### config.mk
export PLATFORM = asap7
export DESIGN_NAME = muldiv_arbiter
export DESIGN_NICKNAME = d
export VERILOG_FILES = /design/src/rtl/muldiv_arbiter.sv
export SDC_FILE = /design/constraint.sdc
export NUM_CORES = 1
export LEC_CHECK = 0
export BUFFER_PORTS_ARGS = -buffer_cell BUFx2_ASAP7_75t_R
export CAP_MARGIN = 20
export CORE_MARGIN = 3
export CORE_UTILIZATION = 47
export CORNER = WC
export DETAILED_ROUTE_END_ITERATION = 10
export PLACE_DENSITY = 0.79
export SYNTH_ARGS = -nofsm -noshare
export SYNTH_HDL_FRONTEND = slang
export SYNTH_SLANG_ARGS = --single-unit
### constraint.sdc
# times in ps, capacitances in fF
create_clock -name clk -period 405 [get_ports clk]
set_input_delay 20.25 -clock clk [delete_from_list [all_inputs] [get_ports clk]]
set_output_delay 20.25 -clock clk [all_outputs]
set_load 5 [all_outputs]
### src/rtl/muldiv_arbiter.sv
// muldiv_arbiter: round-robin front end that shares one sequential
// multiply/divide unit among NREQ requesters, one operation in flight.
// The winner's operands are latched, the unit gets a one-cycle start, the
// unit_ready low->high sequence is tracked, and the result is returned
// tagged with the requester id.
// Optional build macro MULDIV_ARB_TIMEOUT_EN adds a watchdog that forces a
// zero result with timeout_err after TIMEOUT_CYCLES cycles of waiting.
module muldiv_arbiter #(
  parameter int NREQ           = 4,
  parameter int W              = 32,
  parameter int IDW            = 2,
  parameter int TIMEOUT_CYCLES = 128
) (
  input  logic                clk,
  input  logic                reset,
  input  logic [NREQ-1:0]     req,
  input  logic [NREQ-1:0]     req_m_d,
  input  logic [NREQ*W-1:0]   req_a,
  input  logic [NREQ*W-1:0]   req_b,
  output logic [NREQ-1:0]     gnt,
  output logic                busy,
  output logic                rsp_valid,
  output logic [IDW-1:0]      rsp_id,
  output logic                rsp_m_d,
  output logic [2*W-1:0]      rsp_data,
  output logic                unit_start,
  output logic                unit_m_d,
  output logic [W-1:0]        unit_a,
  output logic [W-1:0]        unit_b,
  input  logic                unit_ready,
  input  logic [2*W-1:0]      unit_result
`ifdef MULDIV_ARB_TIMEOUT_EN
  ,
  output logic                timeout_err
`endif
);

  typedef enum logic [2:0] {IDLE, ISSUE, WAIT_LO, WAIT_HI, RESP} state_t;

  // Illegal parameter combinations land in this empty marker block.
  if (NREQ < 2 || NREQ > 8 || (1 << IDW) < NREQ || TIMEOUT_CYCLES < 1) begin : g_bad_params
  end

  state_t           state_reg, state_next;
  logic [IDW-1:0]   ptr_reg;
  logic [IDW-1:0]   id_reg;
  logic             m_d_reg;
  logic [W-1:0]     a_reg;
  logic [W-1:0]     b_reg;
  logic [2*W-1:0]   data_reg;

  logic             found;
  logic [IDW-1:0]   win_id;
  logic             take;
  logic             capture;
  logic             expire;

  // Round-robin search: first requester at or after the pointer, wrapping.
  always_comb begin
    int cand;
    found  = 1'b0;
    win_id = '0;
    cand   = 0;
    for (int k = 0; k < NREQ; k++) begin
      cand = int'(ptr_reg) + k;
      if (cand >= NREQ) cand = cand - NREQ;
      if (!found && req[cand]) begin
        found  = 1'b1;
        win_id = IDW'(cand);
      end
    end
  end

`ifdef MULDIV_ARB_TIMEOUT_EN
  localparam int CW = $clog2(TIMEOUT_CYCLES + 1);
  logic [CW-1:0] cnt_reg;
  logic          to_reg;

  // Watchdog fires while waiting unless a genuine result arrives this cycle.
  always_comb begin
    expire = 1'b0;
    if ((state_reg == WAIT_LO || state_reg == WAIT_HI) &&
        !(state_reg == WAIT_HI && unit_ready) &&
        (cnt_reg >= CW'(TIMEOUT_CYCLES - 1)))
      expire = 1'b1;
  end

  // Wait counter: cleared when an op is issued, counts only in the wait states.
  always_ff @(posedge clk) begin
    if (reset) begin
      cnt_reg <= '0;
      to_reg  <= 1'b0;
    end else begin
      if (take)
        cnt_reg <= '0;
      else if (state_reg == WAIT_LO || state_reg == WAIT_HI)
        cnt_reg <= cnt_reg + 1'b1;
      if (capture)
        to_reg <= 1'b0;
      else if (expire)
        to_reg <= 1'b1;
    end
  end

  assign timeout_err = (state_reg == RESP) && to_reg;
`else
  assign expire = 1'b0;
`endif

  // Next-state and grant logic; gnt is only offered while idle and out of reset.
  always_comb begin
    state_next = state_reg;
    gnt        = '0;
    take       = 1'b0;
    capture    = 1'b0;
    case (state_reg)
      IDLE: begin
        if (!reset && unit_ready && found) begin
          gnt[win_id] = 1'b1;
          take        = 1'b1;
          state_next  = ISSUE;
        end
      end
      ISSUE:   state_next = WAIT_LO;
      WAIT_LO: begin
        if (expire)          state_next = RESP;
        else if (!unit_ready) state_next = WAIT_HI;
      end
      WAIT_HI: begin
        if (unit_ready) begin
          capture    = 1'b1;
          state_next = RESP;
        end else if (expire) begin
          state_next = RESP;
        end
      end
      RESP:    state_next = IDLE;
      default: state_next = IDLE;
    endcase
  end

  // State, pointer, latched operands and captured result.
  always_ff @(posedge clk) begin
    if (reset) begin
      state_reg <= IDLE;
      ptr_reg   <= '0;
      id_reg    <= '0;
      m_d_reg   <= 1'b0;
      a_reg     <= '0;
      b_reg     <= '0;
      data_reg  <= '0;
    end else begin
      state_reg <= state_next;
      if (take) begin
        id_reg  <= win_id;
        m_d_reg <= req_m_d[win_id];
        a_reg   <= req_a[win_id*W +: W];
        b_reg   <= req_b[win_id*W +: W];
        ptr_reg <= (win_id == IDW'(NREQ - 1)) ? '0 : win_id + 1'b1;
      end
      if (capture)
        data_reg <= unit_result;
      else if (expire)
        data_reg <= '0;
    end
  end

  assign busy       = (state_reg != IDLE);
  assign unit_start = (state_reg == ISSUE);
  assign rsp_valid  = (state_reg == RESP);
  assign rsp_id     = id_reg;
  assign rsp_m_d    = m_d_reg;
  assign rsp_data   = data_reg;
  assign unit_m_d   = m_d_reg;
  assign unit_a     = a_reg;
  assign unit_b     = b_reg;

endmodule

# --- Word level (Yosys, flattened, before mapping) ---
# Index checks and enable logic that the tools add are counted.
classes:
  addsub: 8
  n_lt_le_gt_ge: 10
  eq_ne: 8
  n_shift: 2
  muxes: 40
  reduce_logical: 13
ops:
  columns: ["op", "n"]
  rows:
  - ["128-bit by 8-bit indexed part select with 32-bit output", 2]
  - ["32-bit by 4-bit less-than comparator with 1-bit output (second input constant)", 4]
  - ["32-bit two-way mux", 4]
  - ["64-bit two-way mux", 1]
  - ["1-bit two-way mux", 18]
  - ["3-bit case mux with 4 select lines", 1]
  - ["3-bit by 3-bit subtractor with 4-bit output (second input constant)", 3]
  - ["1-bit binary-select mux with 2-bit select", 5]
  - ["2-bit two-way mux", 5]
  - ["3-bit greater-or-equal comparator (second input constant)", 3]
  - ["3-bit two-way mux", 3]
  - ["4-bit two-way mux", 2]
  - ["2-bit by 2-bit adder with 3-bit output (second input constant)", 2]
  - ["3-bit by 2-bit == test with 1-bit output (second input constant)", 2]
  - ["1-bit logical AND", 6]
  - ["2-bit != test (second input constant)", 3]
  - ["1-bit zero test", 4]
  - ["2-bit by 3-bit subtractor with 4-bit output (second input constant)", 1]
  - ["2-bit by 1-bit adder with 3-bit output (second input constant)", 1]
  - ["3-bit by 1-bit == test with 1-bit output (second input constant)", 1]
  - ["3-bit == test (second input constant)", 1]
  - ["2-bit by 3-bit greater-or-equal comparator with 1-bit output (second input constant)", 1]
  - ["3-bit zero test", 1]
  - ["2-bit by 3-bit less-than comparator with 1-bit output (second input constant)", 1]
  - ["other kinds (6)", 6]
totals:
  ff_bits: 136
  in_bits: 331
  out_inout_bits: 139
  word_cells: 88

# --- Longest topological paths before layout ---
# Gate-level depths: netlist of the first run.
depth:
  word_depth: 21
  mapped_depth: 8
  mapped_depth_nobuf: 5

# --- Worst setup path before layout of the first run ---
# Ideal clock, no wire load.
synth_path:
  path_kind: "register to register"
  start: "register ptr_reg[1]"
  end: "register a_reg[20], in the netlist unit_a[20]"
  setup_ps: 30.0
  arrival_ps: 423.0
  required_time_ps: 375.0
  path_slack_ps: -48.0
  stages_incl_launch_ff: 9
  n_path_buf: 3
  path_cell_list: "DFFHQNx1 > BUFx3 > INVx1 > AO21x1 > AO221x1 > BUFx2 > BUFx2 > AO22x1 > AO221x1"
synth_between:
  elab_chain_cells: 18
  elab_cells_between_ends: 45
synth_rtl:
  columns: ["element", "line", "rtl"]
  rows:
  - ["start, declared", "45", "logic [IDW-1:0] ptr_reg;"]
  - ["start signal, assigned", "159", "ptr_reg <= (win_id == IDW'(NREQ - 1)) ? '0 : win_id + 1'b1;"]
  - ["branches (longest 18 deep; another with 3-bit by 3-bit subtractor with 4-bit output)", null, null]
  - ["end signal, assigned", "157", "a_reg <= req_a[win_id*W +: W];"]
  - ["end, declared", "48", "logic [W-1:0] a_reg;"]
# Several ways; the timed one is not identified. The select of a mux whose other input is x is not followed.
# A chain may end at the register's enable or synchronous reset.

# --- Worst setup path in the final report of the first run ---
layout_path:
  start: "register ptr_reg[1]"
  end: "output port gnt[1]"
layout_between:
  elab_chain_cells: 21
  elab_cells_between_ends: 49
layout_rtl:
  columns: ["element", "line", "rtl"]
  rows:
  - ["branches (longest 19 deep; another with 3-bit by 3-bit subtractor with 4-bit output)", null, null]
  - ["4-bit two-way mux *", "118", "if (!reset && unit_ready && found) begin"]
  - ["4-bit two-way mux *", "116", "case (state_reg)"]
  - ["end, declared", "20", "output logic [NREQ-1:0] gnt,"]
# Mark *: on every way between the ends. The select of a mux whose other input is x is not followed.

==> qor.yml, run 1 <==
die_area_um2: 582.7
clock_path_buffers: 2
vias: 17950
fin_crit_ps: 516.7
fin_crit_sh: 1.276
syn_area_um2: 154.7
rsz0062_at_grt: "yes"
critPathBufInv: 5
nets: 2457
clock_sinks: 136
clock_skew_ps: 9.946
power_density_nw_per_um2: 5299
worstPathArrival_ps: 496
fill_cells: 1177
wl_m3_mm: 3.138
grt_pass1_wl_mm: 9.640
pwr-share-comb: 0.428
drtIter0Drc: 498
track_usage: 0.1339
worstSetupPathType: "flip-flop to output pin"
async_flop_share: 0
num_rows: 66
numCtsBuffers: 17
top_level_ports: 470
avgSynthCellArea_um2: 0.1236
area_delta_synth_final_pct: 53.88
postRouteAntennaNets: 0
htree_levels: 4
top_layer: "M6"
viasPerCell: 7.903
setup_ws_ps: -111.7
clock_latency_ps: 129
ir_drop_v: 0.003168
hp-class: "input port to flip-flop"
detailed_place.area_um2: 185.6
mostFrequentLayoutCell: "BUFx2"
required_ps: 385
finalSetupViolations: 72
drc_errors: 0
ys.flop_type: "DFFHQNx1"
io_buffers: 469
dr_wl_m4_mm: 1.426
start_util: 0.4798
cp-end-kind: "output pin"
status: "complete, but fails checks"
cp_slowest_stage_delay_ps: 97
synth_cells: 1251
leakagePower_nw: 3188
internal_power_w: 0.0008308
final_cell_area_um2: 238.0
grt_max_degree: 68
drt-pass1-iter-count: 4
core_area_um2: 322.4
maxSlewHeadroom: 0.1667
multiInputGateArea_um2: 93.49
ff_latch_area_um2: 39.69
critPathTopFamily: "buffers and inverters"
routabilityCongestion: 0.5905
ys_types: 28
grt-ovfl-total: 0
syn_nets: 1582
swShare: 0.3388
final_cell_mix: "BUFx2, AND2x2, INVx1, DFFHQNx1"
place_ws_ps: -22.43
largest_reg_flops: 64
die_w_um: 24.14
layout.cells.non_filler: 2271
cts_tree: "done"
slew_viol_final: 0
wl_m2_mm: 1.966
worst_pin_slew_ps: 266.6
fmax_mhz: 1935
critPathLaunchType: "flip-flop"
cap_viol_max_count: 0
whs_ps: 5.420
ys_seq_area_frac: 0.2564
p_switching_w: 0.0004273
drive_gt1_frac: 0.7293
ys_warn_count: 1
hold_violations: 0
detailed_place_hpwl_mm: 4.448
wl_mm: 7.319
crit_path_max_fanout: 11
seq_power_share: 0.290
ys_seq_elements: 136
clkTransAtPathRegs_ps: 27
placedCellCount: 1727
first_global_vias: 15730
crit_chain: "INVx1, BUFx3, OR3x2, BUFx6f, BUFx3, AND4x1, BUFx3"
fp.dieH_um: 24.14
violations: "negative setup slack"
root_buffer: "BUFx4"
pwr-share-clk: 0.283
cp_slowest_cell: "DFFHQNx1"
antennaDiodeCount: 0
wl_per_cell_um: 3.223
crit_top_cell: "BUFx3"
## metal layers
metal,up-vias,track usage
M1,6258,-
M2,9022,0.2460
M3,2198,0.2383
M4,458,0.09474
M5,11,0.08572
M6,0,0
M7,-,0
## cells by family (layout without fill, tap and decap cells)
| family | count (synthesis) | after routing | share of synthesized area |
|---|---|---|---|
| compound gates | 471 | 472 | 0.4296 |
| buf+inv | 352 | 1239 | 0.1465 |
| simple gates | 291 | 291 | 0.1665 |
| flops | 136 | 136 | 0.2564 |
| xor+xnor | 1 | 1 | 0.001037 |
## repair_timing
item                                   in CTS  in global routing
setup buffers                              22                 12
resized for setup                         156                 58
setup endpoints to repair                  70                119
pin swaps                                  35                 43
endpoints found under the hold margin     133                 96
cloned                                     23                  0
hold buffers                              361                102
## synthesized netlist by cell type (all sizes together), types with 2 or more instances
| cell | n | area share |
|---|---|---|
| OR3 | 2 | 0.0011 |
| AO21 | 4 | 0.0023 |
| OA21 | 68 | 0.045 |
| NOR2 | 7 | 0.0040 |
| AO22 | 66 | 0.056 |
| NAND2 | 68 | 0.038 |
| DFFHQN | 136 | 0.26 |
| OR4 | 2 | 0.0013 |
| AND3 | 8 | 0.0045 |
| OA211 | 66 | 0.050 |
| AND2 | 198 | 0.11 |
| AND4 | 4 | 0.0026 |
| AOI221 | 65 | 0.086 |
| AO222 | 65 | 0.074 |
| BUF | 209 | 0.11 |
| OAI21 | 65 | 0.049 |
| INV | 143 | 0.040 |
| AO221 | 67 | 0.063 |
## final timing paths
check	startpoint	endpoint	slack, ps	cells after the start
max	ptr_reg[1]	gnt[1]	-112	7
min	req_b[73]	unit_b[9]	5	4
min reg2reg	rsp_id[1]	rsp_id[1]	86	1
max reg2reg	ptr_reg[1]	unit_b[30]	-101	10
## worst reg2reg max path, stage delays in order (launching register included)
cell and delay (ps):
DFFHQNx1 98, AND2x2 45, AO21x2 47, AO221x2 64, BUFx3 34, BUFx6f 28
BUFx12f 32, BUFx12f 35, BUFx12f 27, AO22x2 39, AO221x1 45
## metrics by stage
stage / util / TNS (ps) / power [W]
after floorplan: - / -749.4 / 0.0006616
after global placement: 0.5757 / -648.4 / 0.0007677
after detailed placement: 0.5757 / -876.3 / 0.0007715
after CTS: 0.7084 / -4183 / 0.001219
after global routing: 0.7383 / -5842 / 0.001288
final: 0.7383 / -5358 / 0.001261
## layout make-up
| cell class | instances | share of cell area |
|---|---|---|
| flip-flops and latches | 136 | 0.1667 |
| inverters | 143 | 0.02665 |
| repair buffers | 1064 | 0.3682 |
| multi-input cells | 764 | 0.3928 |
| clock inverters | 12 | 0.01109 |
| well taps | 132 | 0.01617 |
| clock buffers | 20 | 0.01832 |
## power by group through the flow
| stage | combinational [W] | sequential, W | clock [W] |
|---|---|---|---|
| 3_3_place_gp | 0.000392 | 0.000376 | 0 |
| 6_report | 0.000539 | 0.000366 | 0.000356 |
| 2_1_floorplan | 0.000287 | 0.000375 | 0 |
| 4_1_cts | 0.000499 | 0.000365 | 0.000355 |
| 5_1_grt | 0.000553 | 0.000366 | 0.000368 |
| 3_5_place_dp | 0.000395 | 0.000376 | 0 |
(Power assumes the default switching activity.)
==> inputs of run 2 (changes only) <==
--- a/config.mk
+++ b/config.mk
@@ -10,8 +10,10 @@
 export CORE_MARGIN = 3
 export CORE_UTILIZATION = 47
 export CORNER = WC
+export CTS_CLUSTER_SIZE = 20
 export DETAILED_ROUTE_END_ITERATION = 10
 export PLACE_DENSITY = 0.79
+export REMOVE_ABC_BUFFERS = 1
 export SYNTH_ARGS = -nofsm -noshare
 export SYNTH_HDL_FRONTEND = slang
 export SYNTH_SLANG_ARGS = --single-unit
==> run 2 against run 1 <==
  * The run still ends with negative setup slack unresolved
  * Highest routed layer is now M7
  * Maximum frequency up 7.8%
  * First-iteration DRC count down 0.80%
  * Routed wire length down 1.2%
  * Largest cell class unchanged
  * Largest power group unchanged
  * Global-route usage down 0.55 points
  * Final cell count up 0.75%
  * Flip-flop and latch count unchanged
  * Critical path depth down 1
  * Clock power down 4%
==> qor.yml, run 2 (synthesis gave the netlist of run 1 again) <==
first_global_vias: 15420  # was 15,730
drt-pass1-iter-count: 4  # unchanged
grt_pass1_wl_mm: 9.312  # was 9.640 mm
io_buffers: 469  # unchanged
detailed_place_hpwl_mm: 4.455  # was 4.448 mm
leakagePower_nw: 3196  # was 3188 nW
cap_viol_max_count: 0  # unchanged
rsz0062_at_grt: "yes"  # unchanged
nets: 2474  # was 2,457
routabilityCongestion: 0.5880  # was 0.5905
worst_pin_slew_ps: 208.5  # was 266.6 ps
mostFrequentLayoutCell: "BUFx2"  # unchanged
fp.dieH_um: 24.14  # unchanged
core_area_um2: 322.4  # unchanged
start_util: 0.4798  # unchanged
finalSetupViolations: 70  # was 72
final_cell_mix: "BUFx2, AND2x2, INVx1, DFFHQNx1"  # unchanged
layout.cells.non_filler: 2288  # was 2,271
drc_errors: 0  # unchanged
htree_levels: 4  # unchanged
die_w_um: 24.14  # unchanged
wl_per_cell_um: 3.160  # was 3.223 um
required_ps: 385  # about the same
critPathLaunchType: "flip-flop"  # unchanged
clock_skew_ps: 8.609  # was 9.946 ps
worstPathArrival_ps: 459  # was 496 ps
antennaDiodeCount: 0  # unchanged
clock_latency_ps: 125  # was 129 ps
worstSetupPathType: "flip-flop to output pin"  # unchanged
fin_crit_ps: 479.4  # was 516.7 ps
die_area_um2: 582.7  # unchanged
r2r_slack_ps: -49  # was -101 ps
drtIter0Drc: 494  # was 498
fmax_mhz: 2086  # was 1935 MHz
cp-end-kind: "output pin"  # unchanged
min_to: "unit_a[9]"  # was unit_b[9]
slew_viol_final: 0  # unchanged
top_level_ports: 470  # unchanged
hold_violations: 0  # unchanged
area_delta_synth_final_pct: 53.47  # was 53.88%
hp-class: "input port to flip-flop"  # unchanged
clkTransAtPathRegs_ps: 25  # was 27 ps
cts_tree: "done"  # unchanged
numCtsBuffers: 17  # unchanged
crit_path_max_fanout: 6  # was 11
viasPerCell: 7.876  # was 7.903
track_usage: 0.1284  # was 0.1339
root_buffer: "BUFx4"  # unchanged
largest_reg_flops: 64  # unchanged
postRouteAntennaNets: 0  # unchanged
fin_crit_sh: 1.184  # was 1.276
grt_max_degree: 68  # unchanged
status: "complete, but fails checks"  # unchanged
timing.rr.start: "ptr_reg[0]"  # was ptr_reg[1]
min_from: "req_a[73]"  # was req_b[73]
violations: "negative setup slack"  # unchanged
r2r_cells: 8  # was 10
setup_ws_ps: -74.43  # was -111.7 ps
wl_mm: 7.231  # was 7.319 mm
ir_drop_v: 0.002831  # was 0.003168 V
vias: 18020  # was 17,950
grt-ovfl-total: 0  # unchanged
p_total_w: 0.001241  # was 0.001261 W
r2r_end: "unit_b[22]"  # was unit_b[30]
maxSlewHeadroom: 0.3486  # was 0.1667
power_density_nw_per_um2: 5228  # was 5299 nW/um2
drive_gt1_frac: 0.7073  # was 0.7293
clock_sinks: 136  # unchanged
num_rows: 66  # unchanged
placedCellCount: 1732  # was 1,727
hold_depth: 4  # unchanged
clock_path_buffers: 2  # unchanged
-- run 2: area by class of cell --
class,count,area [um2]
clock inverter,9,1.298
timing repair buffer,1082,88.40
inverter,143,6.328
tap,132,3.849
multi-input combinational,763,93.11
sequential,136,39.69
fill,1184,85.00
clock buffer,23,4.695
-- run 2: power by group --
group,leakage [nW],internal [W],switching [W],total [W]
Clock,112,0.000200,0.000142,0.000343
Combinational,2730,0.000273,0.000256,0.000532
Sequential,357,0.000356,0.0000102,0.000366
Total,3200,0.000829,0.000409,0.00124
-- run 2: critical path: stages (launching register included) --
cell and delay, ps:
DFFHQNx1 88, AND2x2 42, AO21x2 46, AO221x2 59, BUFx6f 32, AND3x1 28
BUFx3 36
-- run 2: worst max path at each step --
stage / start / slack, ps / end
after floorplan: ptr_reg[1] / -1006 / unit_a[26]
after global placement: ptr_reg[1] / -12 / unit_a[15]
after detailed placement: ptr_reg[1] / -16 / unit_b[0]
final: ptr_reg[1] / -74 / gnt[2]
after global routing: ptr_reg[0] / -94 / gnt[3]
after CTS: ptr_reg[0] / -76 / gnt[3]
-- run 2: stage by stage --
step / instance area (um2) / util / worst slack (ps) / setup TNS, ps / hold WS [ps]
finish: 237.4 / 0.7363 / -74.43 / -2878 / 9.930
global route: 237.4 / 0.7363 / -94.28 / -3419 / 1.602
CTS: 224.6 / 0.6966 / -76.03 / -1614 / -15.86
detailed placement: 185.8 / 0.5764 / -15.90 / -364.9 / 73.73
global placement: 185.8 / 0.5764 / -11.68 / -249.2 / 71.25
floorplan: 138.3 / - / -1006 / -85338 / 13.25
-- run 2: what timing repair did --
action                     4_1_cts  5_1_grt
hold endpoints to repair       133       97
cloned                           9       10
pin swaps                       10       12
setup buffers                   23       29
hold buffers                   360       97
gates resized for setup         93       64
setup endpoints to repair       70       81
-- run 2: routing by layer --
layer  GRT usage  wire, um  vias to the layer above
M7             0         5                        -
M5       0.06878       590                        6
M2        0.2374      1947                     9210
M6             0         1                        2
M3        0.2250      3137                     2083
M1             -         -                     6289
M4        0.1069      1548                      430
==> inputs of run 3 (changes only) <==
--- a/config.mk
+++ b/config.mk
@@ -7,8 +7,10 @@
 export LEC_CHECK = 0
 export BUFFER_PORTS_ARGS = -buffer_cell BUFx2_ASAP7_75t_R
 export CAP_MARGIN = 20
+export CELL_PAD_IN_SITES_DETAIL_PLACEMENT = 1
+export CELL_PAD_IN_SITES_GLOBAL_PLACEMENT = 1
 export CORE_MARGIN = 3
-export CORE_UTILIZATION = 47
+export CORE_UTILIZATION = 35
 export CORNER = WC
 export CTS_CLUSTER_SIZE = 20
 export DETAILED_ROUTE_END_ITERATION = 10
==> run 3 against run 2 <==
  * The flow still finishes with violations (negative setup slack)
  * Die area is 25% higher
  * Combinational power hardly changed
  * Sequential power about the same
  * Clock-buffer cell count increased by 1
  * Largest cell class unchanged
  * Largest power group unchanged
  * Highest routed layer unchanged
==> qor.yml, run 3 (synthesis gave the netlist of run 1 again) <==
clock_latency_ps: 131  # was 125 ps
wl_per_cell_um: 3.586  # was 3.160 um
ir_drop_v: 0.002471  # was 0.002831 V
detailed_place.area_um2: 187.2  # was 185.8 um2
area_delta_synth_final_pct: 55.17  # was 53.47%
critPathLaunchType: "flip-flop"  # unchanged
clkTransAtPathRegs_ps: 24  # was 25 ps
hp-class: "input port to flip-flop"  # unchanged
antennaDiodeCount: 0  # unchanged
p_switching_w: 0.0004237  # was 0.0004087 W
slew_viol_final: 0  # unchanged
root_buffer: "BUFx4"  # unchanged
vias: 18430  # was 18,020
placedCellCount: 1760  # was 1,732
required_ps: 385  # about the same
track_usage: 0.1169  # was 0.1284
final_cell_area_um2: 240.0  # was 237.4 um2
top_level_ports: 470  # unchanged
final_cell_mix: "BUFx2, AND2x2, INVx1, DFFHQNx1"  # unchanged
violations: "negative setup slack"  # unchanged
cp-end-kind: "output pin"  # unchanged
clock_path_buffers: 2  # unchanged
clock_skew_ps: 9.556  # was 8.609 ps
status: "complete, but fails checks"  # unchanged
io_buffers: 469  # unchanged
worst_pin_slew_ps: 232.6  # was 208.5 ps
crit_path_max_fanout: 4  # was 6
seq_power_share: 0.283  # was 0.295
postRouteAntennaNets: 0  # unchanged
core_area_um2: 429.9  # was 322.4 um2
pwr-share-comb: 0.410  # was 0.429
die_w_um: 27.02  # was 24.14 um
internal_power_w: 0.0008695  # was 0.0008290 W
viasPerCell: 7.823  # was 7.876
die_area_um2: 730.1  # was 582.7 um2
drc_errors: 0  # unchanged
cts_tree: "done"  # unchanged
fp.dieH_um: 27.02  # was 24.14 um
power_density_nw_per_um2: 5402  # was 5228 nW/um2
worstSetupPathType: "flip-flop to output pin"  # unchanged
drive_gt1_frac: 0.7142  # was 0.7073
grt_max_degree: 68  # unchanged
drt-pass1-iter-count: 6  # was 4
fin_crit_sh: 1.215  # was 1.184
wl_mm: 8.448  # was 7.231 mm
grt-ovfl-total: 0  # unchanged
setup_ws_ps: -87.20  # was -74.43 ps
fmax_mhz: 2032  # was 2086 MHz
drtIter0Drc: 378  # was 494
r2r_cells: 9  # was 8
routabilityCongestion: 0.5649  # was 0.5880
largest_reg_flops: 64  # unchanged
detailed_place_hpwl_mm: 4.901  # was 4.455 mm
layout.cells.non_filler: 2356  # was 2,288
r2r_slack_ps: -62  # was -49 ps
pwr-share-clk: 0.308  # was 0.276
swShare: 0.3268  # was 0.3294
first_global_vias: 15920  # was 15,420
clock_sinks: 136  # unchanged
finalSetupViolations: 71  # was 70
rsz0062_at_grt: "yes"  # unchanged
maxSlewHeadroom: 0.2731  # was 0.3486
mostFrequentLayoutCell: "BUFx2"  # unchanged
hold_depth: 4  # unchanged
worstPathArrival_ps: 472  # was 459 ps
fin_crit_ps: 492.2  # was 479.4 ps
cap_viol_max_count: 0  # unchanged
hold_violations: 0  # unchanged
htree_levels: 4  # unchanged
leakagePower_nw: 3205  # was 3196 nW
nets: 2522  # was 2,474
num_rows: 76  # was 66
numCtsBuffers: 17  # unchanged
grt_pass1_wl_mm: 10.45  # was 9.312 mm
start_util: 0.3597  # was 0.4798
## run 3: area by class of cell
| class | count | area [um2] |
|---|---|---|
| Tap cell | 152 | 4.432 |
| Sequential cell | 136 | 39.69 |
| Fill cell | 3267 | 189.9 |
| Clock buffer | 24 | 5.788 |
| Multi-Input combinational cell | 763 | 92.54 |
| Inverter | 143 | 6.328 |
| Clock inverter | 8 | 0.9331 |
| Timing Repair Buffer | 1130 | 90.29 |
## run 3: path summary, 6_finish.rpt
check | start | to
max | ptr_reg[0] | gnt[1]
min | req_b[79] | unit_b[15]
min reg2reg | rsp_id[1] | rsp_id[1]
max reg2reg | ptr_reg[1] | unit_b[31]
## run 3: what timing repair did
action	in CTS	in global routing
endpoints found under the setup margin	91	136
gates cloned	4	12
setup buffers	14	28
resized for setup	45	64
hold endpoints to repair	133	95
hold buffers	363	144
pin swaps	8	7
## run 3: worst max-delay path, cell delays in order, from the launching register on
cell,delay [ps]
DFFHQNx3,118
BUFx6f,37
AO21x1,35
OA21x2,46
INVx2,15
AND4x1,55
BUFx6f,35
## run 3: power groups by stage
stage	Combinational (W)	Clock [W]	Sequential, W
2_1_floorplan	0.000268	0	0.000385
3_3_place_gp	0.000399	0	0.000376
3_5_place_dp	0.000403	0	0.000376
4_1_cts	0.000465	0.000397	0.000365
5_1_grt	0.000547	0.000411	0.000367
6_report	0.000531	0.000399	0.000367
## run 3: metrics by stage
step / power [W] / setup TNS, ps / hold slack [ps] / worst slack (ps) / utilization
floorplan: 0.0006528 / -85338 / 13.25 / -1006 / -
global placement: 0.0007749 / -1048 / 71.32 / -18.13 / 0.4354
detailed placement: 0.0007793 / -1412 / 74.84 / -25.91 / 0.4354
CTS: 0.001227 / -2889 / -22.69 / -87.19 / 0.5192
global route: 0.001325 / -4764 / -1.685 / -114.0 / 0.5582
finish: 0.001296 / -3623 / 7.732 / -87.20 / 0.5582
## run 3: metal layers
layer | vias up | wire length [um] | GRT usage
M1 | 6385 | - | -
M2 | 9936 | 2624 | 0.2273
M3 | 1821 | 3776 | 0.2070
M4 | 283 | 1527 | 0.09180
M5 | 4 | 518 | 0.05305
M6 | 2 | 0 | 0
M7 | - | 1 | 0
